[src/rtl/uart_rx_core_if.sv]
// Receiver-side bundle: serial line and sample strobe in, handshake pulses and word/status out.
// master = the receiver core, slave = the generator/consumer side.
interface uart_rx_core_if #(
    parameter int DATA_BITS = 8
);
    logic                 rx_in;
    logic                 sample_clk;
    logic                 rx_start;
    logic                 rx_done;
    logic [DATA_BITS-1:0] rx_data;
    logic                 rx_valid;
    logic                 parity_err;
    logic                 frame_err;
    logic                 busy;

    modport master (
        input  rx_in, sample_clk,
        output rx_start, rx_done, rx_data, rx_valid, parity_err, frame_err, busy
    );

    modport slave (
        output rx_in, sample_clk,
        input  rx_start, rx_done, rx_data, rx_valid, parity_err, frame_err, busy
    );
endinterface

[src/rtl/uart_rx_core.sv]
// UART receiver: majority-votes 9x oversampled bits and deserialises LSB-first.
// Latency: rx_valid/rx_done one clk after the stop-bit index-5 strobe.
// No backpressure: rx_valid is a pulse and rx_data holds until the next word.
module uart_rx_core #(
    parameter int DATA_BITS = 8,
    parameter int PARITY    = 0
) (
    input  logic          clk,
    input  logic          rst,
    uart_rx_core_if.master rx
);
    localparam int BW = $clog2(DATA_BITS);
    localparam logic [BW-1:0] LAST_BIT = BW'(DATA_BITS - 1);

    typedef enum logic [2:0] {S_IDLE, S_START, S_DATA, S_PARITY, S_STOP} state_t;

    state_t               state;
    logic                 rx_m, rx_s, rx_d;
    logic [3:0]           sample_cnt;
    logic                 s3, s4;
    logic [BW-1:0]        bit_cnt;
    logic [DATA_BITS-1:0] shreg;
    logic                 par_bit;
    logic                 fall, vote, at5, at8, pe_next;

    always_ff @(posedge clk or posedge rst) begin
        if (rst) begin
            rx_m <= 1'b1;
            rx_s <= 1'b1;
            rx_d <= 1'b1;
        end else begin
            rx_m <= rx.rx_in;
            rx_s <= rx_m;
            rx_d <= rx_s;
        end
    end

    always_comb begin
        fall = rx_d & ~rx_s;
        vote = (s3 & s4) | (s3 & rx_s) | (s4 & rx_s);
        at5  = rx.sample_clk && (sample_cnt == 4'd5);
        at8  = rx.sample_clk && (sample_cnt == 4'd8);
        pe_next = 1'b0;
        if (PARITY == 1)
            pe_next = ~(^shreg ^ par_bit);
        else if (PARITY == 2)
            pe_next = ^shreg ^ par_bit;
    end

    always_ff @(posedge clk or posedge rst) begin
        if (rst) begin
            state         <= S_IDLE;
            sample_cnt    <= 4'd0;
            s3            <= 1'b0;
            s4            <= 1'b0;
            bit_cnt       <= '0;
            shreg         <= '0;
            par_bit       <= 1'b0;
            rx.rx_start   <= 1'b0;
            rx.rx_done    <= 1'b0;
            rx.rx_data    <= '0;
            rx.rx_valid   <= 1'b0;
            rx.parity_err <= 1'b0;
            rx.frame_err  <= 1'b0;
            rx.busy       <= 1'b0;
        end else begin
            rx.rx_start <= 1'b0;
            rx.rx_done  <= 1'b0;
            rx.rx_valid <= 1'b0;

            // Strobes only count while a frame is in flight; IDLE ignores them.
            if (state != S_IDLE && rx.sample_clk) begin
                sample_cnt <= (sample_cnt == 4'd8) ? 4'd0 : sample_cnt + 4'd1;
                if (sample_cnt == 4'd3) s3 <= rx_s;
                if (sample_cnt == 4'd4) s4 <= rx_s;
            end

            case (state)
                S_IDLE: begin
                    if (fall) begin
                        rx.rx_start <= 1'b1;
                        rx.busy     <= 1'b1;
                        sample_cnt  <= 4'd0;
                        state       <= S_START;
                    end
                end
                S_START: begin
                    if (at5 && vote) begin
                        rx.rx_done <= 1'b1;
                        rx.busy    <= 1'b0;
                        sample_cnt <= 4'd0;
                        state      <= S_IDLE;
                    end else if (at8) begin
                        bit_cnt <= '0;
                        state   <= S_DATA;
                    end
                end
                S_DATA: begin
                    if (at5)
                        shreg <= {vote, shreg[DATA_BITS-1:1]};
                    if (at8) begin
                        if (bit_cnt == LAST_BIT)
                            state <= (PARITY != 0) ? S_PARITY : S_STOP;
                        else
                            bit_cnt <= bit_cnt + 1'b1;
                    end
                end
                S_PARITY: begin
                    if (at5) par_bit <= vote;
                    if (at8) state <= S_STOP;
                end
                S_STOP: begin
                    // Finish at the stop-bit centre so a back-to-back start edge is not missed.
                    if (at5) begin
                        rx.rx_valid   <= 1'b1;
                        rx.rx_done    <= 1'b1;
                        rx.rx_data    <= shreg;
                        rx.frame_err  <= ~vote;
                        rx.parity_err <= pe_next;
                        rx.busy       <= 1'b0;
                        sample_cnt    <= 4'd0;
                        state         <= S_IDLE;
                    end
                end
                default: state <= S_IDLE;
            endcase
        end
    end
endmodule

[src/flat_wrapper.sv]
// flat-port wrapper written by rule: the top's interface ports become plain ports
module uart_rx_core_flat 
#(
    parameter int DATA_BITS = 8,
    parameter int PARITY    = 0
)
  (clk, rst, rx_rx_in, rx_sample_clk, rx_rx_start, rx_rx_done, rx_rx_data, rx_rx_valid, rx_parity_err, rx_frame_err, rx_busy);
  uart_rx_core_if #(.DATA_BITS(DATA_BITS)) rx_i ();
  input  logic clk;
  input  logic rst;
  input wire logic [$bits(rx_i.rx_in)-1:0] rx_rx_in;
  input wire logic [$bits(rx_i.sample_clk)-1:0] rx_sample_clk;
  output wire logic [$bits(rx_i.rx_start)-1:0] rx_rx_start;
  output wire logic [$bits(rx_i.rx_done)-1:0] rx_rx_done;
  output wire logic [$bits(rx_i.rx_data)-1:0] rx_rx_data;
  output wire logic [$bits(rx_i.rx_valid)-1:0] rx_rx_valid;
  output wire logic [$bits(rx_i.parity_err)-1:0] rx_parity_err;
  output wire logic [$bits(rx_i.frame_err)-1:0] rx_frame_err;
  output wire logic [$bits(rx_i.busy)-1:0] rx_busy;
  assign rx_i.rx_in = rx_rx_in;
  assign rx_i.sample_clk = rx_sample_clk;
  assign rx_rx_start = rx_i.rx_start;
  assign rx_rx_done = rx_i.rx_done;
  assign rx_rx_data = rx_i.rx_data;
  assign rx_rx_valid = rx_i.rx_valid;
  assign rx_parity_err = rx_i.parity_err;
  assign rx_frame_err = rx_i.frame_err;
  assign rx_busy = rx_i.busy;
  uart_rx_core #(.DATA_BITS(DATA_BITS), .PARITY(PARITY)) u_core (.clk(clk), .rst(rst), .rx(rx_i));
endmodule
[config.mk]
export PLATFORM = ihp-sg13g2
export DESIGN_NAME = uart_rx_core_flat
export DESIGN_NICKNAME = d
export VERILOG_FILES = /design/src/rtl/uart_rx_core_if.sv /design/src/rtl/uart_rx_core.sv /design/src/flat_wrapper.sv
export SDC_FILE = /design/constraint.sdc
export NUM_CORES = 1
export LEC_CHECK = 0
export BUFFER_PORTS_ARGS = -buffer_cell sg13g2_buf_4
export CAP_MARGIN = 20
export CORE_MARGIN = 24
export CORE_UTILIZATION = 53
export DETAILED_ROUTE_END_ITERATION = 7
export PLACE_DENSITY = 0.76
export RECOVER_POWER = 50
export SETUP_SLACK_MARGIN = 0.05
export SKIP_LAST_GASP = 1
export SYNTH_ARGS = -nofsm -noshare
export SYNTH_HDL_FRONTEND = slang
export SYNTH_SLANG_ARGS = --single-unit
[constraint.sdc]
create_clock -name clk -period 3.8 [get_ports clk]
set_clock_uncertainty 0.05 [all_clocks]
set_input_delay 0.19 -clock clk [delete_from_list [all_inputs] [get_ports clk]]
set_output_delay 0.19 -clock clk [all_outputs]
set_load 0.01 [all_outputs]
Word level (Yosys, flattened, before mapping)
Cells that the tools add are included.

Word-level logic and storage cells: 88. Input port bits: 4. Output and inout port bits: 14. Bits in registers: 36.

Add/sub/neg operators: 2. Muxes and demuxes: 29. Equality and inequality tests: 19. Reduce and logical (&&, ||, !) cells: 15. Bitwise operators: 8.

Operators by type and width (count): $mux W3 (11); $mux W4 (5); $pmux W3 S5 (1); $ne A2 B1 Y1 const B (7); $pmux W4 S3 (1); $eq A4 B3 Y1 const B (2); $mux W1 (8); $reduce_and A2 Y1 (4); $eq A3 B2 Y1 const B (2); $eq A3 B3 Y1 const B (2); $pmux W3 S2 (1); $reduce_and A6 Y1 (1); $reduce_bool A3 Y1 (2); $reduce_and A5 Y1 (1); $add A4 B1 Y4 const B (1); $and A1 B1 Y1 (4); $eq A4 B2 Y1 const B (1); $eq A4 B4 Y1 const B (1); $logic_and A1 B1 Y1 (4); $ne A2 B2 Y1 const B (2); $reduce_and A4 Y1 (1); $add A3 B1 Y3 const B (1); $eq A3 B1 Y1 const B (1); $logic_not A3 Y1 (1); other kinds (6) (8).

Longest topological paths before layout
Gate-level depths: netlist of run 1.

Depth after elaboration: 6. Gate-level depth with buffers: 5.

Least setup slack after synthesis of run 1
Ideal clock, no wire load.

Kind: register -> register. Start: register u_core.sample_cnt[2]. End: register, netlist name u_core.rx.frame_err. Library setup time: 0.122 ns. Period minus slack after synthesis: 1.236 ns. Arrival: 1.063 ns. Cell stages (with the launch flop): 6. Slack: 2.564 ns. Path through: dfrbpq_1 nor2b_1 nand3_1 nor4_2 buf_8 mux2_1.

Cells in the longest elaborated chain, start to end: 3.

RTL lines: from (decl) (line uart_rx_core.sv:19) `logic [3:0] sample_cnt;`; from (signal assigned) (line uart_rx_core.sv:73) `sample_cnt <= (sample_cnt == 4'd8) ? 4'd0 : sample_cnt + 4'd1;`; $eq A4 B3 Y1 (line uart_rx_core.sv:41) `at5 = rx.sample_clk && (sample_cnt == 4'd5);`; $logic_and A1 B1 Y1 (line uart_rx_core.sv:41); $reduce_and A2 Y1 (no source line).

No other way between the ends. A chain may end at the register's enable or synchronous reset.

Worst setup path after layout of run 1
Start: register u_core.sample_cnt[2]. End: register, netlist name u_core.rx.rx_data[5].

Cells in the longest elaborated chain, start to end: 3.

RTL lines (line): $eq A4 B3 Y1 (uart_rx_core.sv:41); $logic_and A1 B1 Y1 (uart_rx_core.sv:41); $reduce_and A2 Y1 (no source line).

No other way between the ends.

==> summary.md, run 1 <==
| Metric | Value |
|---|---|
| Overall Global Routing Usage | `4.38%` |
| Syn avg cell area | `between 20 and 25 um2` |
| P&R area growth vs syn | `10.9%` |
| Inst Count DP | `approximately 160` |
| TAP cells | `0` |
| Die ar. | `0.0149 mm2` |
| Worst vdd ir | `roughly 1.7 mV` |
| Worst setup SP type | `register` |
| Slew Limit Fails | `0` |
| DR WL Metal4 | `80 um` |
| Y dimension of the die | `roughly 120 um` |
| DP HPWL | `3230 um` |
| Status | `completed` |
| # DRC | `0` |
| RSZ-0062 raised after global routing | `no` |
| Setup TNS | `0 ns` |
| Gates resized, CTS repair | `0` |
| Seq/Total Area, Yosys | `60.4%` |
| Clk slew on worst S/H paths | `approximately 0.04 ns` |
| Synth area leader | `dfrbpq_1` |
| Share of layout cells above drive strength 1 | `7.56%` |
| Max-slew headroom | `84.2%` |
| CTS tree | `built` |
| Antenna Violating Nets Remaining | `0` |
| Critical R2R Launch | `u_core.sample_cnt[2]$_DFF_PP0_` |
| Initial antenna violation count | `0` |
| Cells after Synth | `140` |
| Initial DRC Count | `68` |
| Num CTS Buffers | `9` |
| Root Driver | `buf_4` |
| Critical path class | `register to register` |
| Worst path cell trace | `nor2b_1, nand3_1, nor4_2, buf_1, mux2_1` |
| Number of fill cells | `256` |
| Cell row count | `18` |
| Top post-synthesis cells by count | `dfrbpq_1 (36), mux2_1 (19), inv_1 (10)` |
| R2r endpoint | `u_core.rx.rx_data[5]$_DFFE_PP0P_` |
| Critical path's top delay family | `simple AND/OR/NAND/NOR gates` |
| Latest clock arrival within the worst-skew pair | `about 0.22 ns` |
| Max Freq | `between 500 and 600 MHz` |
| Worst Path Max Fanout | `7` |
| Fin nets | `~170` |
| Reg2reg path depth | `5` |
| Clock H-tree levels | `3` |
| Synth top area cells | `dfrbpq_1 (60%), mux2_1 (12%), nor3_1 (2.5%), inv_1 (1.9%), nand2b_1 (1.9%)` |
| CP bufs+invs | `1` |
| Final hold vios | `0` |
| WHS Path Cells | `0` |
| CP Capture Type | `register` |
| DR pass1 iterations | `4` |
| Metal3 WL | `1830 um` |
| PD cells | `about 280 mW/mm2` |
| WHS Endpoint | `u_core.rx_s$_DFF_PP1_` |
| Total grt overflow | `0` |
| ANT cells | `0` |
| Dominant synthesized flop cell | `dfrbpq_1` |
| Yosys reg bits | `36` |
| Yosys top cell area share | `60.4%` |
| Tcrit/Tclk final | `around 44%` |
| Metal2 WL | `2300 um` |
| Most instantiated library cell after synthesis | `dfrbpq_1` |
| Core area | `just over 0.005 mm2` |
| Worst hold path type | `register to register` |
| Post-Syn Area | `between 0.002 and 0.003 mm2` |
| WP data required | `3.85 ns` |
| First-pass GRT wire length | `about 7000 um` |
| Setup violations, final | `0` |
| Hold slack | `0.147 ns` |
| WL final | `approximately 4200 um` |
| Crit path DAT | `1.73 ns` |
| Minimum clock period | `1.68 ns` |
| Vias | `approximately 1.1k` |
| Area of the multi-input gates | `0.00104 mm2` |
| Yosys warning count | `1` |
| Hold Startpoint | `u_core.rx_m$_DFF_PP1_` |
| Gp weighted congestion | `approximately 0.48` |
| Pins over their fanout limit | `0` |
| Ports | `18` |
| Largest net degree at the start of global routing | `9` |
| Port Buf Inserts | `16` |
| Number of hold buffers added after cts | `0` |
| Syn_nets | `roughly 140` |
| Clk buf depth | `2` |
| Max Cap Viol | `0` |
| Worst-margin pin slew | `approximately 0.4 ns` |
| Initial core utilization | `58.0%` |
| R2R Setup Slk | `2.12 ns` |
| Overall Power | `0.906 mW` |
| Slowest Stage Delay on Critical Path | `between 0.3 and 0.4 ns` |
| Register Area | `~0.0018 mm2` |
| Number of global-route vias before repair | `1158` |
| Die W | `122 um` |
| Post-CTS Setup Inserts | `0` |
| Leakage | `125 nW` |
| Clock Sinks | `36` |
| Via density | `~6.5` |
| WL/cell | `between 20 and 25 um` |
| Slowest stage cell on the critical path | `nor4_2` |
| Finished Layout Cells | `172` |
| Post-synth cell types | `29` |
[layout make-up]
cell class                      count  area share (%)
Sequential cell                    36            54.5
Clock buffer                        9            4.04
Inverter                           10            1.68
Clock inverter                      4           0.673
Multi-Input combinational cell     88            32.1
Tie cell                            1           0.224
Timing Repair Buffer               24            6.73
[worst max-delay path by stage]
stage / slack [ns] / cells after the start / end / start
finish: 2.12 / 5 / u_core.rx.rx_data[5]$_DFFE_PP0P_ / u_core.sample_cnt[2]$_DFF_PP0_
global route: 2.00 / 5 / u_core.rx.rx_data[5]$_DFFE_PP0P_ / u_core.sample_cnt[2]$_DFF_PP0_
CTS: 2.14 / 5 / u_core.rx.rx_data[5]$_DFFE_PP0P_ / u_core.sample_cnt[2]$_DFF_PP0_
detailed placement: 2.10 / 6 / u_core.rx.rx_data[7]$_DFFE_PP0P_ / rx_sample_clk
global placement: 2.22 / 6 / u_core.rx.rx_data[6]$_DFFE_PP0P_ / rx_sample_clk
floorplan: 2.56 / 5 / u_core.rx.frame_err$_DFFE_PP0P_ / u_core.sample_cnt[2]$_DFF_PP0_
[where the power goes]
part           switching, mW  internal [mW]  total, mW
Combinational         0.0743         0.0547      0.129
Sequential            0.0325          0.570      0.603
Clock                 0.0840         0.0898      0.174
[routing by layer]
| metal | GRT usage, % | vias to the layer above | part of all wire (%) |
|---|---|---|---|
| Metal2 | 10.8 | 517 | 55 |
| Metal3 | 7.07 | 21 | 43 |
| Metal4 | 0.129 | 0 | 1.9 |
| Metal5 | 0 | - | 0 |
| Metal1 | - | 581 | - |
[kinds of logic after synthesis]
family / after synthesis / share of synthesized area [%]
AO/OA/AOI/OAI: 14 / 4.73
flip-flops: 36 / 60.4
AND/OR/NAND/NOR: 53 / 18.1
multiplexers: 19 / 11.8
other: 1 / 0.249
XOR/XNOR: 2 / 0.995
buffers and inverters: 15 / 3.67
[placed cells by master, fill, tap and decap left out, drive strengths merged, types with 4 or more instances in the layout]
| cell type | synthesis | routed |
|---|---|---|
| a21oi | 5 | 5 |
| buf | 5 | 28 |
| dfrbpq | 36 | 36 |
| dlygate4sd2 | 0 | 5 |
| inv | 10 | 14 |
| mux2 | 19 | 19 |
| nand2 | 4 | 4 |
| nand2b | 6 | 6 |
| nand3 | 6 | 6 |
| nand4 | 4 | 4 |
| nor2 | 5 | 5 |
| nor2b | 6 | 6 |
| nor3 | 9 | 9 |
| nor4 | 5 | 5 |
| o21ai | 6 | 6 |
[sequential cells by signal, summed over array words and instances, names as in the netlist]
register	count
u_core.bit_cnt	3
u_core.rx.busy	1
u_core.rx.frame_err	1
u_core.rx.rx_data	8
u_core.rx.rx_done	1
u_core.rx.rx_start	1
u_core.rx.rx_valid	1
u_core.rx_d	1
u_core.rx_m	1
u_core.rx_s	1
u_core.s3	1
u_core.s4	1
u_core.sample_cnt	4
u_core.shreg	8
u_core.state	3
[stage by stage]
stage	util, %	instance area, um2	setup slack (ns)
after CTS	65.8	3310	2.14
after detailed placement	62.7	3160	2.10
final	64.3	3240	2.12
after global placement	62.7	3160	2.22
after global routing	64.3	3240	2.00
after floorplan	-	2920	2.56
Note: power is estimated with default switching activity, not from simulation.
==> run 2, diff against run 1 <==
==> constraint.sdc (replaced) <==
create_clock -name clk -period 1.6 [get_ports clk]
set_clock_uncertainty 0.05 [all_clocks]
set_input_delay 0.08 -clock clk [delete_from_list [all_inputs] [get_ports clk]]
set_output_delay 0.08 -clock clk [all_outputs]
set_load 0.01 [all_outputs]
==> summary.md, run 2 (synthesis gave the netlist of run 1 again) <==
| Metric | Value |
|---|---|
| Latest clock arrival within the worst-skew pair | `0.23 ns (was 0.22 ns)` |
| P&R area growth vs syn | `13.4% (was 10.9%)` |
| Crit path DAT | `1.45 ns (was 1.73 ns)` |
| Worst Path Max Fanout | `8 (was 7)` |
| Gates resized, CTS repair | `0 (unchanged)` |
| Cell row count | `18 (unchanged)` |
| Number of fill cells | `231 (was 256)` |
| Critical path's top delay family | `simple AND/OR/NAND/NOR gates (unchanged)` |
| Max Cap Viol | `0 (unchanged)` |
| Post-CTS Setup Inserts | `0 (unchanged)` |
| Number of hold buffers added after cts | `1 (was 0)` |
| WP data required | `1.65 ns (was 3.85 ns)` |
| Fin nets | `177 (was 174)` |
| Clk slew on worst S/H paths | `0.04 ns (about the same)` |
| Core area | `0.00503 mm2 (unchanged)` |
| WL/cell | `24.6 um (was 24.4 um)` |
| Fin worst setup slack | `0.209 ns (was 2.12 ns)` |
| Status | `completed (unchanged)` |
| RSZ-0062 raised after global routing | `no (unchanged)` |
| CP bufs+invs | `0 (was 1)` |
| CTS tree | `built (unchanged)` |
| PD cells | `648 mW/mm2 (was 280 mW/mm2)` |
| Register Area | `0.00176 mm2 (unchanged)` |
| Initial DRC Count | `49 (was 68)` |
| Pins over their fanout limit | `0 (unchanged)` |
| GR Util Metal3 | `6.57% (was 7.07%)` |
| Clock Sinks | `36 (unchanged)` |
| Largest regs | `u_core.rx.rx_data x8, u_core.shreg x8, u_core.sample_cnt x4 (unchanged)` |
| Largest net degree at the start of global routing | `9 (unchanged)` |
| Port Buf Inserts | `16 (unchanged)` |
| Max-slew headroom | `85.6% (was 84.2%)` |
| Worst slack at placement | `0.227 ns (was 2.10 ns)` |
| # DRC | `0 (unchanged)` |
| DR pass1 iterations | `4 (unchanged)` |
| Share of layout cells above drive strength 1 | `8.00% (was 7.56%)` |
| Worst vdd ir | `4.46 mV (was 1.68 mV)` |
| Worst hold path type | `input pin to register (was register to register)` |
| Via density | `6.23 (was 6.51)` |
| Initial core utilization | `58.0% (unchanged)` |
| Metal2 WL | `2450 um (was 2300 um)` |
| Worst-margin pin slew | `0.361 ns (was 0.396 ns)` |
| WL final | `4300 um (was 4200 um)` |
| CP Capture Type | `register (unchanged)` |
| Overall Global Routing Usage | `4.55% (was 4.38%)` |
| Most common cell after layout, fill and taps aside | `dfrbpq_1 (unchanged)` |
| Worst setup SP type | `register (unchanged)` |
| TAP cells | `0 (unchanged)` |
| Critical path class | `register to register (unchanged)` |
| Initial antenna violation count | `0 (unchanged)` |
| Die ar. | `0.0149 mm2 (unchanged)` |
| Area of the multi-input gates | `0.00104 mm2 (unchanged)` |
| Antenna Violating Nets Remaining | `0 (unchanged)` |
| Clk buf depth | `2 (unchanged)` |
| Die W | `122 um (unchanged)` |
| Metal2 GRT Util | `12.3% (was 10.8%)` |
| Setup violations, final | `0 (unchanged)` |
| Root Driver | `buf_4 (unchanged)` |
| Slowest Stage Delay on Critical Path | `0.36 ns (was 0.39 ns)` |
| Slowest stage cell on the critical path | `nor3_2 (was nor4_2)` |
| Vias | `1090 (was 1119)` |
| Ports | `18 (unchanged)` |
| DP HPWL | `3310 um (was 3230 um)` |
| Minimum clock period | `1.39 ns (was 1.68 ns)` |
| Tcrit/Tclk final | `86.9% (was 44.2%)` |
| Total grt overflow | `0 (unchanged)` |
| Num CTS Buffers | `9 (unchanged)` |
| Metal4 usage | `0% (was 0.129%)` |
| Clock H-tree levels | `3 (unchanged)` |
| Busiest metal layer after global routing | `Metal2 (unchanged)` |
| DR WL Metal4 | `102 um (was 80 um)` |
| Slew Limit Fails | `0 (unchanged)` |
| Setup TNS | `0 ns (unchanged)` |
| Leakage | `126 nW (was 125 nW)` |
| Gp weighted congestion | `0.474 (was 0.481)` |
| Y dimension of the die | `122 um (unchanged)` |
| Number of global-route vias before repair | `1121 (was 1158)` |
| Final hold vios | `0 (unchanged)` |
| Metal3 WL | `1740 um (was 1830 um)` |
| Worst path cell trace | `nor2b_1, nand3_1, nor3_2, mux2_1 (was nor2b_1, nand3_1, nor4_2, buf_1, mux2_1)` |
| Max Freq | `719 MHz (was 595 MHz)` |
| First-pass GRT wire length | `7020 um (was 6900 um)` |
| Most frequent cells in the layout | `dfrbpq_1 (36), mux2_1 (19), inv_1 (14), buf_1 (14), buf_4 (11) (was dfrbpq_1 (36), mux2_1 (19), buf_1 (18))` |
| ANT cells | `0 (unchanged)` |
run 2: worst reg2reg max path, delay by kind of cell, from the launching register on:
| family | cells | stage delay, ns |
|---|---|---|
| simple gates | 3 | 0.75 |
| flops | 1 | 0.23 |
| mux | 1 | 0.23 |
run 2: final cells by class:
cell class | instances | share of cell area (%)
clock buffers | 9 | 3.95
multi-input cells | 88 | 31.4
clock inverters | 4 | 0.658
repair buffers | 27 | 8.83
flip-flops and latches | 36 | 53.3
inverters | 10 | 1.64
tie cells | 1 | 0.219
run 2: where the power goes:
group          switching, mW  total, mW  internal [mW]
combinational          0.175      0.306          0.132
sequential            0.0746       1.43           1.35
clock                  0.197      0.410          0.213
run 2: stage by stage:
| step | cells | cell area, um2 | total power [mW] | util [%] | hold slack (ns) |
|---|---|---|---|---|---|
| 3_5_place_dp | 161 | 3170 | 1.75 | 63.0 | 0.149 |
| 6_report | 175 | 3310 | 2.15 | 65.8 | 0.0396 |
| 4_1_cts | 175 | 3340 | 2.16 | 66.4 | 0.0327 |
| 2_1_floorplan | 140 | 2920 | 1.66 | - | 0.0808 |
| 5_1_grt | 175 | 3310 | 2.25 | 65.8 | 0.0335 |
| 3_3_place_gp | 161 | 3170 | 1.74 | 63.0 | 0.139 |
run 2: final timing paths:
check	startpoint	endpoint	slack (ns)	cells past startpoint
max	u_core.sample_cnt[2]$_DFF_PP0_	u_core.shreg[3]$_DFFE_PP0P_	0.21	4
min	rx_sample_clk	u_core.s4$_DFFE_PP0P_	0.04	3
max reg2reg	u_core.sample_cnt[2]$_DFF_PP0_	u_core.shreg[3]$_DFFE_PP0P_	0.21	4
min reg2reg	u_core.rx_m$_DFF_PP1_	u_core.rx_s$_DFF_PP1_	0.16	0
max in group asynchronous	rst	u_core.shreg[1]$_DFFE_PP0P_	0.77	4
min in group asynchronous	rst	u_core.rx_d$_DFF_PP1_	0.22	2
run 2: routing by layer:
layer | up-vias | share of wire, %
Metal5 | - | 0
Metal4 | 0 | 2.4
Metal2 | 478 | 57
Metal1 | 586 | -
Metal3 | 26 | 41
